==> config.mk <==
export PLATFORM = ihp-sg13g2
export DESIGN_NAME = pixel_stream_sink
export DESIGN_NICKNAME = d
export VERILOG_FILES = /design/src/rtl/pixel_sink_pkg.sv /design/src/rtl/pixel_stream_sink_fb_addr_calc.sv /design/src/rtl/pixel_stream_sink.sv
export SDC_FILE = /design/constraint.sdc
export NUM_CORES = 1
export LEC_CHECK = 0
export BUFFER_PORTS_ARGS = -buffer_cell sg13g2_buf_1
export CORE_UTILIZATION = 49
export CTS_BUF_LIST = sg13g2_buf_4 sg13g2_buf_8 sg13g2_buf_16
export CTS_CLUSTER_SIZE = 5
export DETAILED_ROUTE_END_ITERATION = 10
export GPL_TIMING_DRIVEN = 1
export PLACE_DENSITY_LB_ADDON = 0.1
export SKIP_LAST_GASP = 1
export SLEW_MARGIN = 20
export SYNTH_ARGS = -nofsm -noshare
export SYNTH_HDL_FRONTEND = slang
export SYNTH_SLANG_ARGS = --single-unit
==> constraint.sdc <==
create_clock -name i_clock -period 1.2 [get_ports i_clock]
set_input_delay 0 -clock i_clock [delete_from_list [all_inputs] [get_ports i_clock]]
set_output_delay 0 -clock i_clock [all_outputs]
set_load 0.01 [all_outputs]
==> src/rtl/pixel_sink_pkg.sv <==
// Shared types and helpers for the pixel stream sink: FSM states, coordinate type
// and framebuffer sizing.
package pixel_sink_pkg;

  typedef enum logic [1:0] {
    IDLE  = 2'd0,
    CLEAR = 2'd1,
    DRAW  = 2'd2,
    DONE  = 2'd3
  } state_t;

  typedef logic signed [31:0] coord_t;

  function automatic int fb_depth(input int width, input int height);
    return width * height;
  endfunction

endpackage

==> src/rtl/pixel_stream_sink_fb_addr_calc.sv <==
// Combinational clip check and linear address (y*WIDTH + x) for one coordinate beat.
module fb_addr_calc
  import pixel_sink_pkg::*;
#(
  parameter int WIDTH  = 16,
  parameter int HEIGHT = 12,
  parameter int ADDR_W = 8
) (
  input  logic signed [31:0] i_x,
  input  logic signed [31:0] i_y,
  output logic               o_in_bounds,
  output logic [ADDR_W-1:0]  o_addr
);

  localparam coord_t X_LIM = coord_t'(WIDTH);
  localparam coord_t Y_LIM = coord_t'(HEIGHT);
  localparam coord_t ZERO  = coord_t'(0);

  // Full signed compares so huge or negative coordinates never alias into range.
  assign o_in_bounds = (i_x >= ZERO) && (i_x < X_LIM) && (i_y >= ZERO) && (i_y < Y_LIM);
  assign o_addr      = ADDR_W'(i_y * X_LIM + i_x);

endmodule

==> src/rtl/pixel_stream_sink.sv <==
// Consumes generator (x, y) beats, clips them to the framebuffer and writes the draw
// colour through a one-entry stage; optionally clears the framebuffer first.
module pixel_stream_sink
  import pixel_sink_pkg::*;
#(
  parameter int                 WIDTH    = 16,
  parameter int                 HEIGHT   = 12,
  parameter int                 COLOR_W  = 8,
  parameter int                 ADDR_W   = $clog2(fb_depth(WIDTH, HEIGHT)),
  parameter int                 CLEAR_EN = 1,
  parameter logic [COLOR_W-1:0] BG_COLOR = '0
) (
  input  logic                i_clock,
  input  logic                i_reset,
  input  logic                i_start,
  input  logic [COLOR_W-1:0]  i_draw_color,
  input  logic                i_in_valid,
  output logic                o_in_ready,
  input  logic signed [31:0]  i_in_x,
  input  logic signed [31:0]  i_in_y,
  input  logic                i_in_last,
  output logic                o_mem_we,
  output logic [ADDR_W-1:0]   o_mem_addr,
  output logic [COLOR_W-1:0]  o_mem_wdata,
  input  logic                i_mem_ready,
  output logic [31:0]         o_pixels_written,
  output logic [31:0]         o_pixels_clipped,
  output logic                o_done
);

  localparam logic [ADDR_W-1:0] LAST_ADDR = ADDR_W'(fb_depth(WIDTH, HEIGHT) - 1);

  state_t             r_state;
  state_t             w_stateNext;
  logic [ADDR_W-1:0]  r_clearAddr;
  logic [ADDR_W-1:0]  r_sAddr;
  logic               r_sValid;
  logic               r_lastSeen;
  logic [COLOR_W-1:0] r_color;
  logic [31:0]        r_written;
  logic [31:0]        r_clipped;
  logic               w_inBounds;
  logic [ADDR_W-1:0]  w_addr;
  logic               w_fire;
  logic               w_wrDone;

  fb_addr_calc #(
    .WIDTH (WIDTH),
    .HEIGHT(HEIGHT),
    .ADDR_W(ADDR_W)
  ) u_addr_calc (
    .i_x        (i_in_x),
    .i_y        (i_in_y),
    .o_in_bounds(w_inBounds),
    .o_addr     (w_addr)
  );

  assign w_fire   = i_in_valid && o_in_ready;
  assign w_wrDone = o_mem_we && i_mem_ready;

  always_ff @(posedge i_clock) begin
    if (i_reset) r_state <= IDLE;
    else         r_state <= w_stateNext;
  end

  always_comb begin
    w_stateNext = r_state;
    if (i_start) begin
      w_stateNext = (CLEAR_EN != 0) ? CLEAR : DRAW;
    end else begin
      case (r_state)
        CLEAR:   if (i_mem_ready && (r_clearAddr == LAST_ADDR)) w_stateNext = DRAW;
        DRAW:    if (r_lastSeen && !r_sValid && !w_fire) w_stateNext = DONE;
        default: w_stateNext = r_state;
      endcase
    end
  end

  always_comb begin
    o_in_ready  = 1'b0;
    o_mem_we    = 1'b0;
    o_mem_addr  = '0;
    o_mem_wdata = '0;
    o_done      = 1'b0;
    case (r_state)
      CLEAR: begin
        o_mem_we    = 1'b1;
        o_mem_addr  = r_clearAddr;
        o_mem_wdata = BG_COLOR;
      end
      DRAW: begin
        // A new beat may load in the same cycle the staged write is accepted.
        o_in_ready  = !r_sValid || i_mem_ready;
        o_mem_we    = r_sValid;
        o_mem_addr  = r_sAddr;
        o_mem_wdata = r_color;
      end
      DONE:    o_done = 1'b1;
      default: o_done = 1'b0;
    endcase
  end

  always_ff @(posedge i_clock) begin
    if (i_reset) begin
      r_clearAddr <= '0;
      r_sAddr     <= '0;
      r_sValid    <= 1'b0;
      r_lastSeen  <= 1'b0;
      r_color     <= '0;
      r_written   <= '0;
      r_clipped   <= '0;
    end else if (i_start) begin
      r_clearAddr <= '0;
      r_sValid    <= 1'b0;
      r_lastSeen  <= 1'b0;
      r_color     <= i_draw_color;
      r_written   <= '0;
      r_clipped   <= '0;
    end else begin
      case (r_state)
        CLEAR: begin
          if (i_in_last) r_lastSeen <= 1'b1;
          if (i_mem_ready) r_clearAddr <= (r_clearAddr == LAST_ADDR) ? '0 : r_clearAddr + 1'b1;
        end
        DRAW: begin
          if (i_in_last) r_lastSeen <= 1'b1;
          if (w_fire && w_inBounds) begin
            r_sValid <= 1'b1;
            r_sAddr  <= w_addr;
          end else if (w_wrDone) begin
            r_sValid <= 1'b0;
          end
          if (w_fire && !w_inBounds) r_clipped <= r_clipped + 32'd1;
          if (w_wrDone) r_written <= r_written + 32'd1;
        end
        default: r_lastSeen <= r_lastSeen;
      endcase
    end
  end

  assign o_pixels_written = r_written;
  assign o_pixels_clipped = r_clipped;

endmodule

; Yosys cells after proc, flatten, opt, wreduce, memory -nomap -nowiden
; Cells that the tools add are included.
; Widths: inputs -> output; s select.
[op_classes]
add_sub_neg = 4
n_lt_le_gt_ge = 4
n_eq_ne = 8
muxes = 12
n_bitwise = 1
n_reduce_logical = 27
[op_table]
columns = operator, count
row1 = $add 32x1->32 const B, 2
row2 = $ge 32x1->1 const B, 2
row3 = $lt 32x5->1 const B, 1
row4 = $lt 32x6->1 const B, 1
row5 = $mux 8, 2
row6 = $pmux 8 s2, 1
row7 = $logic_and 1x1->1, 10
row8 = $reduce_and 2->1, 5
row9 = $reduce_and 3->1, 3
row10 = $add 8x1->8 const B, 1
row11 = $add 8x8->8, 1
row12 = $eq 8x8->1 const B, 1
row13 = $ne 3x3->1 const B, 2
row14 = $mux 1, 5
row15 = $eq 2x2->1 const B, 2
row16 = $mux 2, 2
row17 = $ne 2x2->1 const B, 2
row18 = $pmux 2 s2, 1
row19 = $reduce_bool 2->1, 2
row20 = $reduce_or 2->1, 2
row21 = $logic_not 1->1, 3
row22 = $reduce_bool 3->1, 1
row23 = $eq 2x1->1 const B, 1
row24 = $pmux 1 s2, 1
row25 = other kinds (2), 2
[word_totals]
register_bits = 92
out_inout_bits = 83

; Longest topological paths before layout
; Gate-level depths: netlist of run 1.
[depth]
word_depth = 9
mapped_depth = 8

; Hierarchy
; Synthesis of run 1 repeated with hierarchy kept, for this count alone.
[unflattened]
hier_cells = 555
area_unflattened_um2 = 9113.4
[modules_own_cells]
columns = module, n_inst, cells_each, area_each_um2, seq_area_each_um2
row1 = pixel_stream_sink, 1, 516, 8639.9, 4507.0
row2 = fb_addr_calc, 1, 39, 473.5, 0.0

; Worst setup path after synthesis of run 1
; Ideal clock, no wire load.
[synth_timing]
path_kind = register to register
start = reg r_clipped[6] (netlist: o_pixels_clipped[6])
end = reg r_clipped[20] (netlist: o_pixels_clipped[20])
setup_ns = 0.118
arrival_ns = 1.142
setup_slack_ns = -0.060
path_stages_with_launch = 7
path_buffers = 1
cell_sequence = dfrbpq_1 -> nand4_1 -> nor4_2 -> and2_1 -> buf_8 -> nand4_1 -> mux2_1
[synth_between]
elab_chain_cells = 1
[synth_rtl]
columns = element, line_no
row1 = "start, declared", pixel_stream_sink.sv:41  ; logic [31:0] r_clipped;
row2 = "start signal, assigned", pixel_stream_sink.sv:133  ; if (w_fire && !w_inBounds) r_clipped <= r_clipped + 32'd1;
row3 = $add 32x1->32, pixel_stream_sink.sv:133
; Every way passes these cells.
; A chain may end at the register's enable or synchronous reset.

; Final worst setup path of run 1
[layout_timing]
start = reg r_state[0]
end = reg r_written[26] (netlist: o_pixels_written[26])
[layout_between]
elab_chain_cells = 4
elab_cells_between_ends = 5
classes_between = 2 x eq/ne / 1 x mux / 2 x reduce/logical
[layout_rtl]
columns = element, line_no
row1 = "start, declared", pixel_stream_sink.sv:33  ; state_t r_state;
row2 = "start signal, assigned", pixel_stream_sink.sv:63  ; else r_state <= w_stateNext;
row3 = $eq 2x2->1 or $eq 2x1->1 (tied branches), "pixel_stream_sink.sv:85, pixel_stream_sink.sv:120"
row4 = $pmux 1 s2, pixel_stream_sink.sv:85  ; case (r_state)
row5 = $logic_and 1x1->1, pixel_stream_sink.sv:59  ; assign w_wrDone = o_mem_we && i_mem_ready;
row6 = $reduce_and 2->1 (no line) (*), n/a
row7 = "end signal, assigned", pixel_stream_sink.sv:134  ; if (w_wrDone) r_written <= r_written + 32'd1;
row8 = "end, declared", pixel_stream_sink.sv:40  ; logic [31:0] r_written;
; Mark *: on every way between the ends. The rest lies on a longest branch, timed or not.

==> impl_metrics.sql, run 1 <==
INSERT INTO impl_metrics (metric_group, metric, value, unit) VALUES
('die', 'num_io_pins', '161', ''),
('clock_tree', 'cts_tree', 'done', ''),
('final_layout', 'num_antenna_cells', '0', ''),
('critical_path', 'critical_path_required', '1370', 'ps'),
('worst_hold_path', 'holdPathStages', '4', ''),
('logic_synthesis', 'postSynthRegisterBits', '92', ''),
('clock_tree', 'clock_path_buffers', '2', ''),
('place', 'place_congestion', '0.596', ''),
('outcome', 'violations', 'fanout limit, setup timing', ''),
('sta', 'final-hold-violation-count', '0', ''),
('critical_path', 'critPathArrivalTime', '1480', 'ps'),
('final_layout', 'sequential_cell_area', '4530', 'sq um'),
('logic_synthesis', 'mappedNetlistArea', '9480', 'sq um'),
('global_route', 'grt_start_max_net_pins', '17', ''),
('place', 'detailed_place_hpwl', '17100', 'microns'),
('sta', 'relSlewSlack', '0.927', ''),
('critical_path', 'crit_type', 'register to register', ''),
('critical_path', 'worstReg2RegStart', 'r_state[0]$_SDFFE_PP0P_', ''),
('clock_tree', 'cts.reportedPaths.clkPinSlew', '30', 'ps'),
('logic_synthesis', 'ys_seq_area_frac', '0.476', ''),
('logic_synthesis', 'post_synthesis_area_per_instance', '16.1', 'sq um'),
('logic_synthesis', 'post_synth_inst_count', '588', ''),
('sta', 'fin_max_slew_vios', '0', ''),
('final_layout', 'post-route-cell-area', '13800', 'sq um'),
('sta', 'finalSetupViolCount', '35', ''),
('worst_hold_path', 'worstHoldEndpoint', 'r_sAddr[7]$_SDFFE_PP0P_', ''),
('die', 'floorplan.die.width', '174', 'microns'),
('critical_path', 'rr_worst_depth', '9', ''),
('detailed_routing', 'vias', '5392', ''),
('final_layout', 'area_growth_syn_to_layout', '45.1', '%'),
('sta', 'final.setup.tns', '-1300', 'ps'),
('sta', 'number_of_max_fanout_violations_in_the_final_report', '1', ''),
('critical_path', 'highest_net_fanout_along_the_worst_path', '8', ''),
('sta', 'finalClockSkew', '7.86', 'ps'),
('clock_tree', 'cts_htree_levels', '4', ''),
('sta', 'portion_of_the_clock_cycle_consumed_by_the_worst_path_in_the_final_layout', '1.09', ''),
('final_layout', 'nets', '1079', ''),
('die', 'die_height', '174', 'microns'),
('run', 'timing.max_cap.violations', '0', ''),
('global_route', 'grt_pass1_wl', '35100', 'microns'),
('clock_tree', 'total_cts_buffers', '17', ''),
('outcome', 'run_status', 'finished with violations', ''),
('sta', 'final_critical_path_setup_slack', '-106', 'ps'),
('sta', 'min_hold_slack', '26.1', 'ps'),
('final_layout', 'post_route_cells_drive_above_1_share', '0.0996', ''),
('critical_path', 'timing.rr.end', 'o_pixels_written[26]$_SDFFE_PP0P_', ''),
('critical_path', 'critical_path_capture_point_type', 'register', ''),
('die', 'n_tap_cell', '0', ''),
('detailed_routing', 'detail_route.wl_per_cell', '21.8', 'microns'),
('detailed_routing', 'detail-route-antenna-nets', '0', ''),
('sta', 'max_freq', '0.765', 'GHz'),
('logic_synthesis', 'synth_top_cell_area_share', '0.476', ''),
('logic_synthesis', 'yosysUniqueCellTypes', '34', ''),
('detailed_routing', 'total_length_of_routed_wires', '22100', 'microns'),
('global_route', 'first_global_vias', '5484', ''),
('place', 'port-buffer-count', '160', ''),
('logic_synthesis', 'synth-simple-area-share', '0.295', ''),
('detailed_routing', 'post_drt_via_cell_ratio', '5.32', ''),
('logic_synthesis', 'synth_compound_gate_area_share', '0.0856', ''),
('global_route', 'gr-total-overflow', '0', ''),
('die', 'num_rows', '36', ''),
('critical_path', 'regToRegSetupSlack', '-110', 'ps'),
('final_layout', 'fillCellCount', '856', ''),
('clock_tree', 'insertion_delay', '300', 'ps'),
('logic_synthesis', 'most_area_hungry_cell_type_in_the_yosys_netlist', 'sg13g2_dfrbpq_1', ''),
('power', 'fin_total_pwr', '7480', 'uW'),
('logic_synthesis', 'yosysWarningCount', '1', ''),
('logic_synthesis', 'main_combinational_cell_family_by_area_after_synthesis', 'simple AND/OR/NAND/NOR gates', ''),
('logic_synthesis', 'synth_top_cells_by_area', 'sg13g2_dfrbpq_1 (48%), sg13g2_nor2_1 (4.8%), sg13g2_a21oi_1 (3.9%)', ''),
('sta', 'fin_crit', '1310', 'ps'),
('global_route', 'groute.usage.overall', '0.0983', '');
-- registers in the layout, summed over array words and instances (netlist names) --
name	count
r_sAddr	8
r_color	8
r_lastSeen	1
r_clearAddr	8
o_pixels_clipped	32
o_pixels_written	32
r_sValid	1
r_state	2
-- worst max path at each step --
| stage | startpoint | endpoint | slack, ps | cells after the start |
|---|---|---|---|---|
| after detailed placement | o_pixels_clipped[14]$_SDFFE_PP0P_ | o_pixels_clipped[20]$_SDFFE_PP0P_ | -110 | 5 |
| after global routing | r_state[0]$_SDFFE_PP0P_ | o_pixels_written[22]$_SDFFE_PP0P_ | -180 | 9 |
| after floorplan | r_state[0]$_SDFFE_PP0P_ | o_pixels_clipped[31]$_SDFFE_PP0P_ | -20 | 8 |
| after CTS | o_pixels_clipped[1]$_SDFFE_PP0P_ | o_pixels_clipped[20]$_SDFFE_PP0P_ | -60 | 7 |
| after global placement | o_pixels_clipped[15]$_SDFFE_PP0P_ | o_pixels_clipped[20]$_SDFFE_PP0P_ | -50 | 5 |
| final | r_state[0]$_SDFFE_PP0P_ | o_pixels_written[26]$_SDFFE_PP0P_ | -110 | 9 |
-- layout by cell type (no fill, tap or decap), types with 3 or more instances in the layout --
cell / count
sg13g2_a21oi_1: 36
sg13g2_a21oi_2: 6
sg13g2_a22oi_1: 9
sg13g2_and2_1: 39
sg13g2_and3_1: 3
sg13g2_and4_1: 6
sg13g2_buf_1: 287
sg13g2_buf_16: 17
sg13g2_buf_2: 16
sg13g2_buf_4: 9
sg13g2_buf_8: 18
sg13g2_dfrbpq_1: 81
sg13g2_dfrbpq_2: 11
sg13g2_dlygate4sd3_1: 15
sg13g2_inv_1: 38
sg13g2_mux2_1: 20
sg13g2_nand2_1: 29
sg13g2_nand2b_1: 12
sg13g2_nand3_1: 34
sg13g2_nand3b_1: 5
sg13g2_nand4_1: 34
sg13g2_nor2_1: 57
sg13g2_nor2_2: 6
sg13g2_nor3_1: 5
sg13g2_nor4_1: 15
sg13g2_nor4_2: 8
sg13g2_o21ai_1: 33
sg13g2_or2_1: 4
sg13g2_or3_1: 18
sg13g2_or4_1: 5
sg13g2_tiehi: 92
sg13g2_xnor2_1: 16
sg13g2_xor2_1: 16
-- cell usage after synthesis (18+ instances only) --
master / n
sg13g2_a21oi_1: 41
sg13g2_and2_1: 41
sg13g2_buf_1: 25
sg13g2_dfrbpq_1: 92
sg13g2_inv_1: 23
sg13g2_mux2_1: 20
sg13g2_nand2_1: 31
sg13g2_nand3_1: 34
sg13g2_nand4_1: 34
sg13g2_nor2_1: 63
sg13g2_nor4_1: 18
sg13g2_o21ai_1: 33
sg13g2_or3_1: 18
-- critical path: stages, from the launching register on --
cell             delay (ps)
sg13g2_dfrbpq_2         190
sg13g2_buf_8             80
sg13g2_nand2b_2         110
sg13g2_nor4_2           170
sg13g2_buf_8            120
sg13g2_nand3_1          130
sg13g2_buf_4            140
sg13g2_buf_1             70
sg13g2_or3_1            120
sg13g2_a21oi_1           70
-- metal layers --
metal	up-vias	track usage	wire [microns]	share of wire
Metal2	2368	0.265	12200	0.55
Metal5	-	0	0	0
Metal1	2878	-	-	-
Metal4	0	0.00373	921	0.042
Metal3	146	0.140	8900	0.40
-- what timing repair did --
action	in CTS	in global routing
hold buffers	15	0
setup endpoints to repair	59	81
setup buffers	16	23
hold endpoints to repair	15	0
pin swaps	24	40
resized for setup	16	43
-- cell families after synthesis --
kind of cell | count (synthesis)
simple gates | 292
flops | 92
compound gates | 86
buf+inv | 65
xor+xnor | 32
mux | 20
other cells | 1
-- area by class of cell --
type / instances / area share
Inverter: 23 / 0.00910
Clock buffer: 17 / 0.0545
Tie cell: 92 / 0.0485
Clock inverter: 15 / 0.00594
Multi-Input combinational cell: 430 / 0.331
Timing Repair Buffer: 345 / 0.222
Sequential cell: 92 / 0.329
-- report_power, final --
part	internal, uW	total [uW]	switching, uW
Sequential	4170	4180	6.02
Clock	2030	3020	984
Combinational	133	288	155
Total	6340	7480	1140
-- per-stage QoR --
| step | setup slack [ps] | instances | util |
|---|---|---|---|
| 2_1_floorplan | -24.4 | 679 | - |
| 3_3_place_gp | -46.6 | 931 | 0.638 |
| 3_5_place_dp | -109 | 931 | 0.638 |
| 4_1_cts | -63.1 | 994 | 0.706 |
| 5_1_grt | -175 | 1014 | 0.729 |
| 6_report | -106 | 1014 | 0.729 |
Power figures use the tool's default switching activity.
==> inputs of run 2 (changes only) <==
CAP_MARGIN = 20   (was not set)
CORE_ASPECT_RATIO = 1.5   (was not set)
==> run 2 against run 1 <==
Compared with the run above:
- the flow still finishes with violations (fanout limit, setup timing)
- flip-flop and latch count did not move
- fmax grew 1.3%
- total power down 0.22%
- cell area rose by 1.5%
- global-route usage fell by 0.11 points
- die area up 0.66%
- register-to-register slack gained 20 ps
- clock power barely moved
- largest cell class unchanged
- highest routed layer unchanged
==> impl_metrics.sql, run 2 (synthesis results as in run 1) <==
INSERT INTO impl_metrics (metric_group, metric, value, unit) VALUES
('outcome', 'run_status', 'finished with violations', ''),
('outcome', 'violations', 'fanout limit, setup timing', ''),
('die', 'die_height', '205', 'microns'),
('sta', 'finalSetupViolCount', '39', ''),
('clock_tree', 'cts_htree_levels', '4', ''),
('place', 'detailed_place_hpwl', '17300', 'microns'),
('die', 'design.die.area', '30500', 'sq um'),
('sta', 'fin_crit', '1290', 'ps'),
('power', 'share_comb_of_total_power', '0.040', ''),
('sta', 'final_critical_path_setup_slack', '-89.6', 'ps'),
('die', 'core-area', '18800', 'sq um'),
('worst_hold_path', 'min_path_type', 'input port to register', ''),
('power', 'pwr_density_cell', '535', 'nW/um^2'),
('detailed_routing', 'total_length_of_routed_wires', '22200', 'microns'),
('die', 'floorplan.die.width', '149', 'microns'),
('critical_path', 'worstReg2RegStart', 'o_pixels_clipped[6]$_SDFFE_PP0P_', ''),
('place', 'place_congestion', '0.629', ''),
('place', 'port-buffer-count', '160', ''),
('final_layout', 'final_core_utilization', '0.741', ''),
('power', 'total_switching_power', '1120', 'uW'),
('global_route', 'groute.usage.overall', '0.0972', ''),
('critical_path', 'critPathArrivalTime', '1470', 'ps'),
('clock_tree', 'cts.reportedPaths.clkPinSlew', '30', 'ps'),
('clock_tree', 'cts.sinks', '92', ''),
('detailed_routing', 'post_drt_via_cell_ratio', '5.23', ''),
('detailed_routing', 'detail-route-antenna-nets', '0', ''),
('global_route', 'first_global_vias', '5357', ''),
('critical_path', 'critical_path_capture_point_type', 'register', ''),
('final_layout', 'layout.cells.most_common', 'sg13g2_buf_1', ''),
('sta', 'number_of_max_fanout_violations_in_the_final_report', '1', ''),
('power', 'p_leak', '0.394', 'uW'),
('global_route', 'grt_antenna_before_repair', '0', ''),
('power', 'fin_total_pwr', '7470', 'uW'),
('sta', 'final-hold-violation-count', '0', ''),
('worst_hold_path', 'worstHoldEndpoint', 'r_sAddr[7]$_SDFFE_PP0P_', ''),
('final_layout', 'post_route_cells_drive_above_1_share', '0.116', ''),
('power', 'netSwitchingFraction', '0.150', ''),
('detailed_routing', 'vias', '5336', ''),
('clock_tree', 'cts_tree', 'done', ''),
('sta', 'relSlewSlack', '0.916', ''),
('place', 'pre_cts_slack', '-110', 'ps'),
('sta', 'grt_setup_unrepaired', 'true', ''),
('clock_tree', 'insertion_delay', '300', 'ps'),
('worst_hold_path', 'holdPathStages', '4', ''),
('critical_path', 'rr_worst_depth', '6', ''),
('clock_tree', 'clock_path_buffers', '2', ''),
('global_route', 'grt_pass1_wl', '34100', 'microns'),
('power', 'p_int', '6350', 'uW'),
('critical_path', 'timing.critical_path.from_type', 'register', ''),
('sta', 'fin_max_slew_vios', '0', ''),
('final_layout', 'num_antenna_cells', '0', ''),
('critical_path', 'critical_path_required', '1380', 'ps'),
('die', 'n_tap_cell', '0', ''),
('sta', 'max_freq', '0.775', 'GHz'),
('sta', 'finalClockSkew', '8.19', 'ps'),
('die', 'floorplan.initialDensity', '0.503', ''),
('power', 'pwr-share-clk', '0.401', ''),
('critical_path', 'timing.rr.end', 'o_pixels_clipped[20]$_SDFFE_PP0P_', ''),
('die', 'num_rows', '44', ''),
('final_layout', 'fillCellCount', '883', ''),
('detailed_routing', 'detail_route.drc_violations', '0', ''),
('detailed_routing', 'dr.pass1.iters', '4', ''),
('global_route', 'grt_start_max_net_pins', '17', ''),
('critical_path', 'highest_net_fanout_along_the_worst_path', '5', ''),
('clock_tree', 'cts_root_buffer', 'sg13g2_buf_8', ''),
('sta', 'worstMarginPinSlew', '210', 'ps'),
('die', 'num_io_pins', '161', ''),
('detailed_routing', 'drtIter0Drc', '310', ''),
('clock_tree', 'total_cts_buffers', '17', ''),
('critical_path', 'regToRegSetupSlack', '-90', 'ps'),
('final_layout', 'area_growth_syn_to_layout', '47.3', '%'),
('power', 'irDropWorstVdd', '17.0', 'mV'),
('critical_path', 'crit_type', 'register to register', ''),
('worst_hold_path', 'worst_hold_startpoint', 'i_in_x[7]', ''),
('global_route', 'gr-total-overflow', '0', ''),
('final_layout', 'nets', '1086', ''),
('critical_path', 'critPathLaunch', 'o_pixels_clipped[6]$_SDFFE_PP0P_', ''),
('detailed_routing', 'detail_route.wl_per_cell', '21.7', 'microns'),
('run', 'timing.max_cap.violations', '0', ''),
('final_layout', 'mostFrequentLayoutCells', 'sg13g2_buf_1 (276), sg13g2_tiehi (92), sg13g2_dfrbpq_1 (84), sg13g2_nor2_1 (58), sg13g2_and2_1 (41)', ''),
('power', 'sequentialPowerShare', '0.560', ''),
('sta', 'portion_of_the_clock_cycle_consumed_by_the_worst_path_in_the_final_layout', '1.07', '');
## run 2: layer usage
layer   track usage  vias to the layer above  wire length [microns]
Metal5            0                        -                      0
Metal4      0.00222                        0                    702
Metal3        0.139                      115                   8750
Metal2        0.261                     2323                  12800
Metal1            -                     2898                      -
## run 2: worst max-delay path by stage
| stage | end | cells past startpoint |
|---|---|---|
| 2_1_floorplan | o_pixels_clipped[31]$_SDFFE_PP0P_ | 8 |
| 3_3_place_gp | o_pixels_written[29]$_SDFFE_PP0P_ | 7 |
| 3_5_place_dp | o_pixels_written[29]$_SDFFE_PP0P_ | 7 |
| 4_1_cts | o_pixels_clipped[8]$_SDFFE_PP0P_ | 7 |
| 5_1_grt | o_pixels_clipped[29]$_SDFFE_PP0P_ | 7 |
| 6_report | o_pixels_clipped[20]$_SDFFE_PP0P_ | 6 |
## run 2: per-stage QoR
stage | hold slack, ps | cells | TNS [ps] | cell area, sq um
global placement | 169 | 932 | -750 | 12200
detailed placement | 177 | 932 | -2140 | 12200
CTS | 5.39 | 991 | -2020 | 13400
global route | 14.4 | 1021 | -6500 | 14000
finish | 17.6 | 1021 | -1220 | 14000
floorplan | 106 | 679 | -49.6 | 10200
## run 2: timing repair
action / in CTS / in global routing
hold buffers: 16 / 0
endpoints found under the setup margin: 61 / 79
endpoints found under the hold margin: 16 / 0
resized for setup: 15 / 55
pin swaps: 23 / 37
setup buffers: 12 / 31
## run 2: area by class of cell
| class | count | area [sq um] | share of cell area |
|---|---|---|---|
| multi-input combinational | 430 | 4580 | 0.328 |
| sequential | 92 | 4520 | 0.324 |
| timing repair buffer | 352 | 3230 | 0.231 |
| clock buffer | 17 | 749 | 0.0537 |
| tie | 92 | 668 | 0.0478 |
| inverter | 23 | 125 | 0.00897 |
| clock inverter | 15 | 81.6 | 0.00585 |
## run 2: power by group through the flow
stage               clock (uW)  sequential, uW  combinational (uW)
finish                    2990            4180                 296
global route              3170            4180                 330
CTS                       3040            4180                 281
detailed placement           0            4220                 248
global placement             0            4210                 241
floorplan                    0            4210                 130
## run 2: worst max-delay path: stages (launching register included)
cell,delay (ps)
sg13g2_dfrbpq_2,180
sg13g2_nand4_1,180
sg13g2_nor4_2,220
sg13g2_buf_2,140
sg13g2_and2_1,140
sg13g2_nand4_1,140
sg13g2_mux2_1,160
==> inputs of run 3 (changes only) <==
BUFFER_PORTS_ARGS = not set   (was -buffer_cell sg13g2_buf_1)
CORE_UTILIZATION = 57   (was 49)
DONT_BUFFER_PORTS = 1   (was not set)
==> run 3 against run 2 <==
Compared with the run above:
- the flow still finishes with violations (fanout limit, setup timing)
- cell area shrank 7.8%
- sequential power is essentially flat
- critical path depth grew 2
- fmax shrank 3.7%
- flip-flop and latch count is the same
- sequential share of layout area grew 2.7 points
- register-to-register slack lost 50 ps
- critical path type unchanged
- clock skew shrank 2.1 ps
- via count shrank 5.1%
- setup slack lost 50 ps
- routed wire length shrank 0.64%
- utilization grew 5.3 points
==> impl_metrics.sql, run 3 (synthesis results as in run 1) <==
INSERT INTO impl_metrics (metric_group, metric, value, unit) VALUES
('sta', 'relSlewSlack', '0.820', ''),
('final_layout', 'fillCellCount', '663', ''),
('place', 'pre_cts_slack', '-97.6', 'ps'),
('sta', 'max_freq', '0.747', 'GHz'),
('place', 'place_congestion', '0.707', ''),
('sta', 'final-hold-violation-count', '0', ''),
('sta', 'grt_setup_unrepaired', 'true', ''),
('place', 'port-buffer-count', '0', ''),
('clock_tree', 'clock_path_buffers', '2', ''),
('final_layout', 'layout.cells.most_common', 'sg13g2_buf_1', ''),
('sta', 'worstMarginPinSlew', '450', 'ps'),
('final_layout', 'mostFrequentLayoutCells', 'sg13g2_buf_1 (128), sg13g2_tiehi (92), sg13g2_dfrbpq_1 (84), sg13g2_nor2_1 (59), sg13g2_inv_1 (38)', ''),
('die', 'design.die.area', '27100', 'sq um'),
('final_layout', 'nets', '938', ''),
('worst_hold_path', 'min_path_type', 'input port to register', ''),
('global_route', 'grt_start_max_net_pins', '20', ''),
('die', 'floorplan.die.width', '140', 'microns'),
('die', 'floorplan.initialDensity', '0.584', ''),
('clock_tree', 'insertion_delay', '300', 'ps'),
('final_layout', 'post-route-cell-area', '12900', 'sq um'),
('sta', 'number_of_max_fanout_violations_in_the_final_report', '1', ''),
('detailed_routing', 'total_length_of_routed_wires', '22100', 'microns'),
('detailed_routing', 'detail_route.drc_violations', '0', ''),
('die', 'core-area', '16200', 'sq um'),
('clock_tree', 'cts_root_buffer', 'sg13g2_buf_8', ''),
('outcome', 'violations', 'fanout limit, setup timing', ''),
('global_route', 'grt_antenna_before_repair', '0', ''),
('place', 'detailed_place_hpwl', '16300', 'microns'),
('final_layout', 'final_cells', '873', ''),
('clock_tree', 'cts.reportedPaths.clkPinSlew', '30', 'ps'),
('critical_path', 'critical_path_required', '1380', 'ps'),
('critical_path', 'timing.critical_path.from_type', 'register', ''),
('global_route', 'grt_pass1_wl', '33200', 'microns'),
('power', 'pwr_density_cell', '578', 'nW/um^2'),
('global_route', 'groute.usage.overall', '0.109', ''),
('clock_tree', 'cts.sinks', '92', ''),
('final_layout', 'num_antenna_cells', '0', ''),
('final_layout', 'post_route_cells_drive_above_1_share', '0.124', ''),
('final_layout', 'area_growth_syn_to_layout', '35.8', '%'),
('sta', 'fin_crit', '1340', 'ps'),
('critical_path', 'highest_net_fanout_along_the_worst_path', '4', ''),
('sta', 'finalClockSkew', '6.08', 'ps'),
('clock_tree', 'cts_htree_levels', '4', ''),
('place', 'post_dp_cell_area', '10900', 'sq um'),
('outcome', 'run_status', 'finished with violations', ''),
('critical_path', 'rr_worst_depth', '8', ''),
('power', 'irDropWorstVdd', '10.3', 'mV'),
('power', 'p_leak', '0.301', 'uW'),
('detailed_routing', 'dr.pass1.iters', '5', ''),
('critical_path', 'critical_path_capture_point_type', 'register', ''),
('detailed_routing', 'vias', '5062', ''),
('die', 'n_tap_cell', '0', ''),
('global_route', 'gr-total-overflow', '0', ''),
('detailed_routing', 'post_drt_via_cell_ratio', '5.80', ''),
('worst_hold_path', 'holdPathStages', '4', ''),
('clock_tree', 'cts_tree', 'done', ''),
('place', 'dpl.cell_count', '771', ''),
('die', 'num_io_pins', '161', ''),
('detailed_routing', 'drtIter0Drc', '315', ''),
('global_route', 'first_global_vias', '4885', ''),
('detailed_routing', 'detail-route-antenna-nets', '0', ''),
('detailed_routing', 'detail_route.wl_per_cell', '25.3', 'microns'),
('die', 'die_height', '193', 'microns'),
('die', 'num_rows', '41', ''),
('critical_path', 'critPathArrivalTime', '1510', 'ps'),
('sta', 'final_critical_path_setup_slack', '-139', 'ps'),
('sta', 'finalSetupViolCount', '42', ''),
('critical_path', 'crit_type', 'register to register', ''),
('clock_tree', 'total_cts_buffers', '17', ''),
('sta', 'fin_max_slew_vios', '0', ''),
('sta', 'portion_of_the_clock_cycle_consumed_by_the_worst_path_in_the_final_layout', '1.12', ''),
('run', 'timing.max_cap.violations', '0', '');
==> run 3: cell count changes in the layout (fill, tap and decap cells not counted), sizes merged <==
| cell | delta |
|---|---|
| buf | -163 |
| dlygate4sd3 | +15 |
==> run 3: path summary, 6_finish.rpt <==
path / from / end / slack [ps]
worst max register to register: o_pixels_clipped[6]$_SDFFE_PP0P_ / o_pixels_clipped[22]$_SDFFE_PP0P_ / -140
worst min-delay path: i_mem_ready / r_clearAddr[0]$_SDFFE_PP0P_ / 40
worst min register to register: r_lastSeen$_SDFFE_PP0P_ / r_lastSeen$_SDFFE_PP0P_ / 310
worst max-delay path: o_pixels_clipped[6]$_SDFFE_PP0P_ / o_pixels_clipped[22]$_SDFFE_PP0P_ / -140
==> run 3: area by class of cell <==
type / count / area [sq um] / share of cell area
clock buffer: 17 / 749 / 0.0582
clock inverter: 15 / 81.6 / 0.00634
inverter: 23 / 125 / 0.00973
multi-input combinational: 430 / 4590 / 0.356
sequential: 92 / 4520 / 0.351
tie: 92 / 668 / 0.0519
timing repair buffer: 204 / 2140 / 0.166
==> run 3: per-stage QoR <==
| step | hold WS, ps | setup TNS, ps | power, uW | utilization |
|---|---|---|---|---|
| after floorplan | 106 | -49.6 | 4340 | - |
| after global placement | 75.3 | -376 | 4360 | 0.671 |
| after detailed placement | 75.0 | -1650 | 4370 | 0.671 |
| after CTS | 3.15 | -832 | 7460 | 0.768 |
| after global routing | 38.0 | -5870 | 7630 | 0.794 |
| final | 38.3 | -2110 | 7440 | 0.794 |
==> run 3: per-layer routing <==
metal	track usage	part of all wire	wire length, microns
Metal4	0.000690	0.043	940
Metal2	0.310	0.58	12700
Metal5	0	0	0
Metal3	0.145	0.38	8420
==> run 3: where the power goes <==
| part | internal [uW] | total (uW) | switching (uW) |
|---|---|---|---|
| clock network | 2030 | 3000 | 972 |
| registers | 4170 | 4180 | 6.28 |
| logic | 123 | 256 | 133 |
==> run 3: worst max-delay path: stages, from the launching register on <==
cell and delay, ps:
sg13g2_dfrbpq_2 180, sg13g2_nand4_1 110, sg13g2_buf_2 110, sg13g2_nor4_2 150, sg13g2_buf_2 140, sg13g2_and3_2 160, sg13g2_buf_1 90, sg13g2_nand3_1 110
sg13g2_mux2_1 160
==> run 3: repair_timing <==
action	in CTS	in global routing
hold endpoints to repair	26	0
gates cloned	0	0
pin swaps	18	38
setup buffers	18	21
hold buffers	31	0
setup endpoints to repair	59	81
resized for setup	22	45
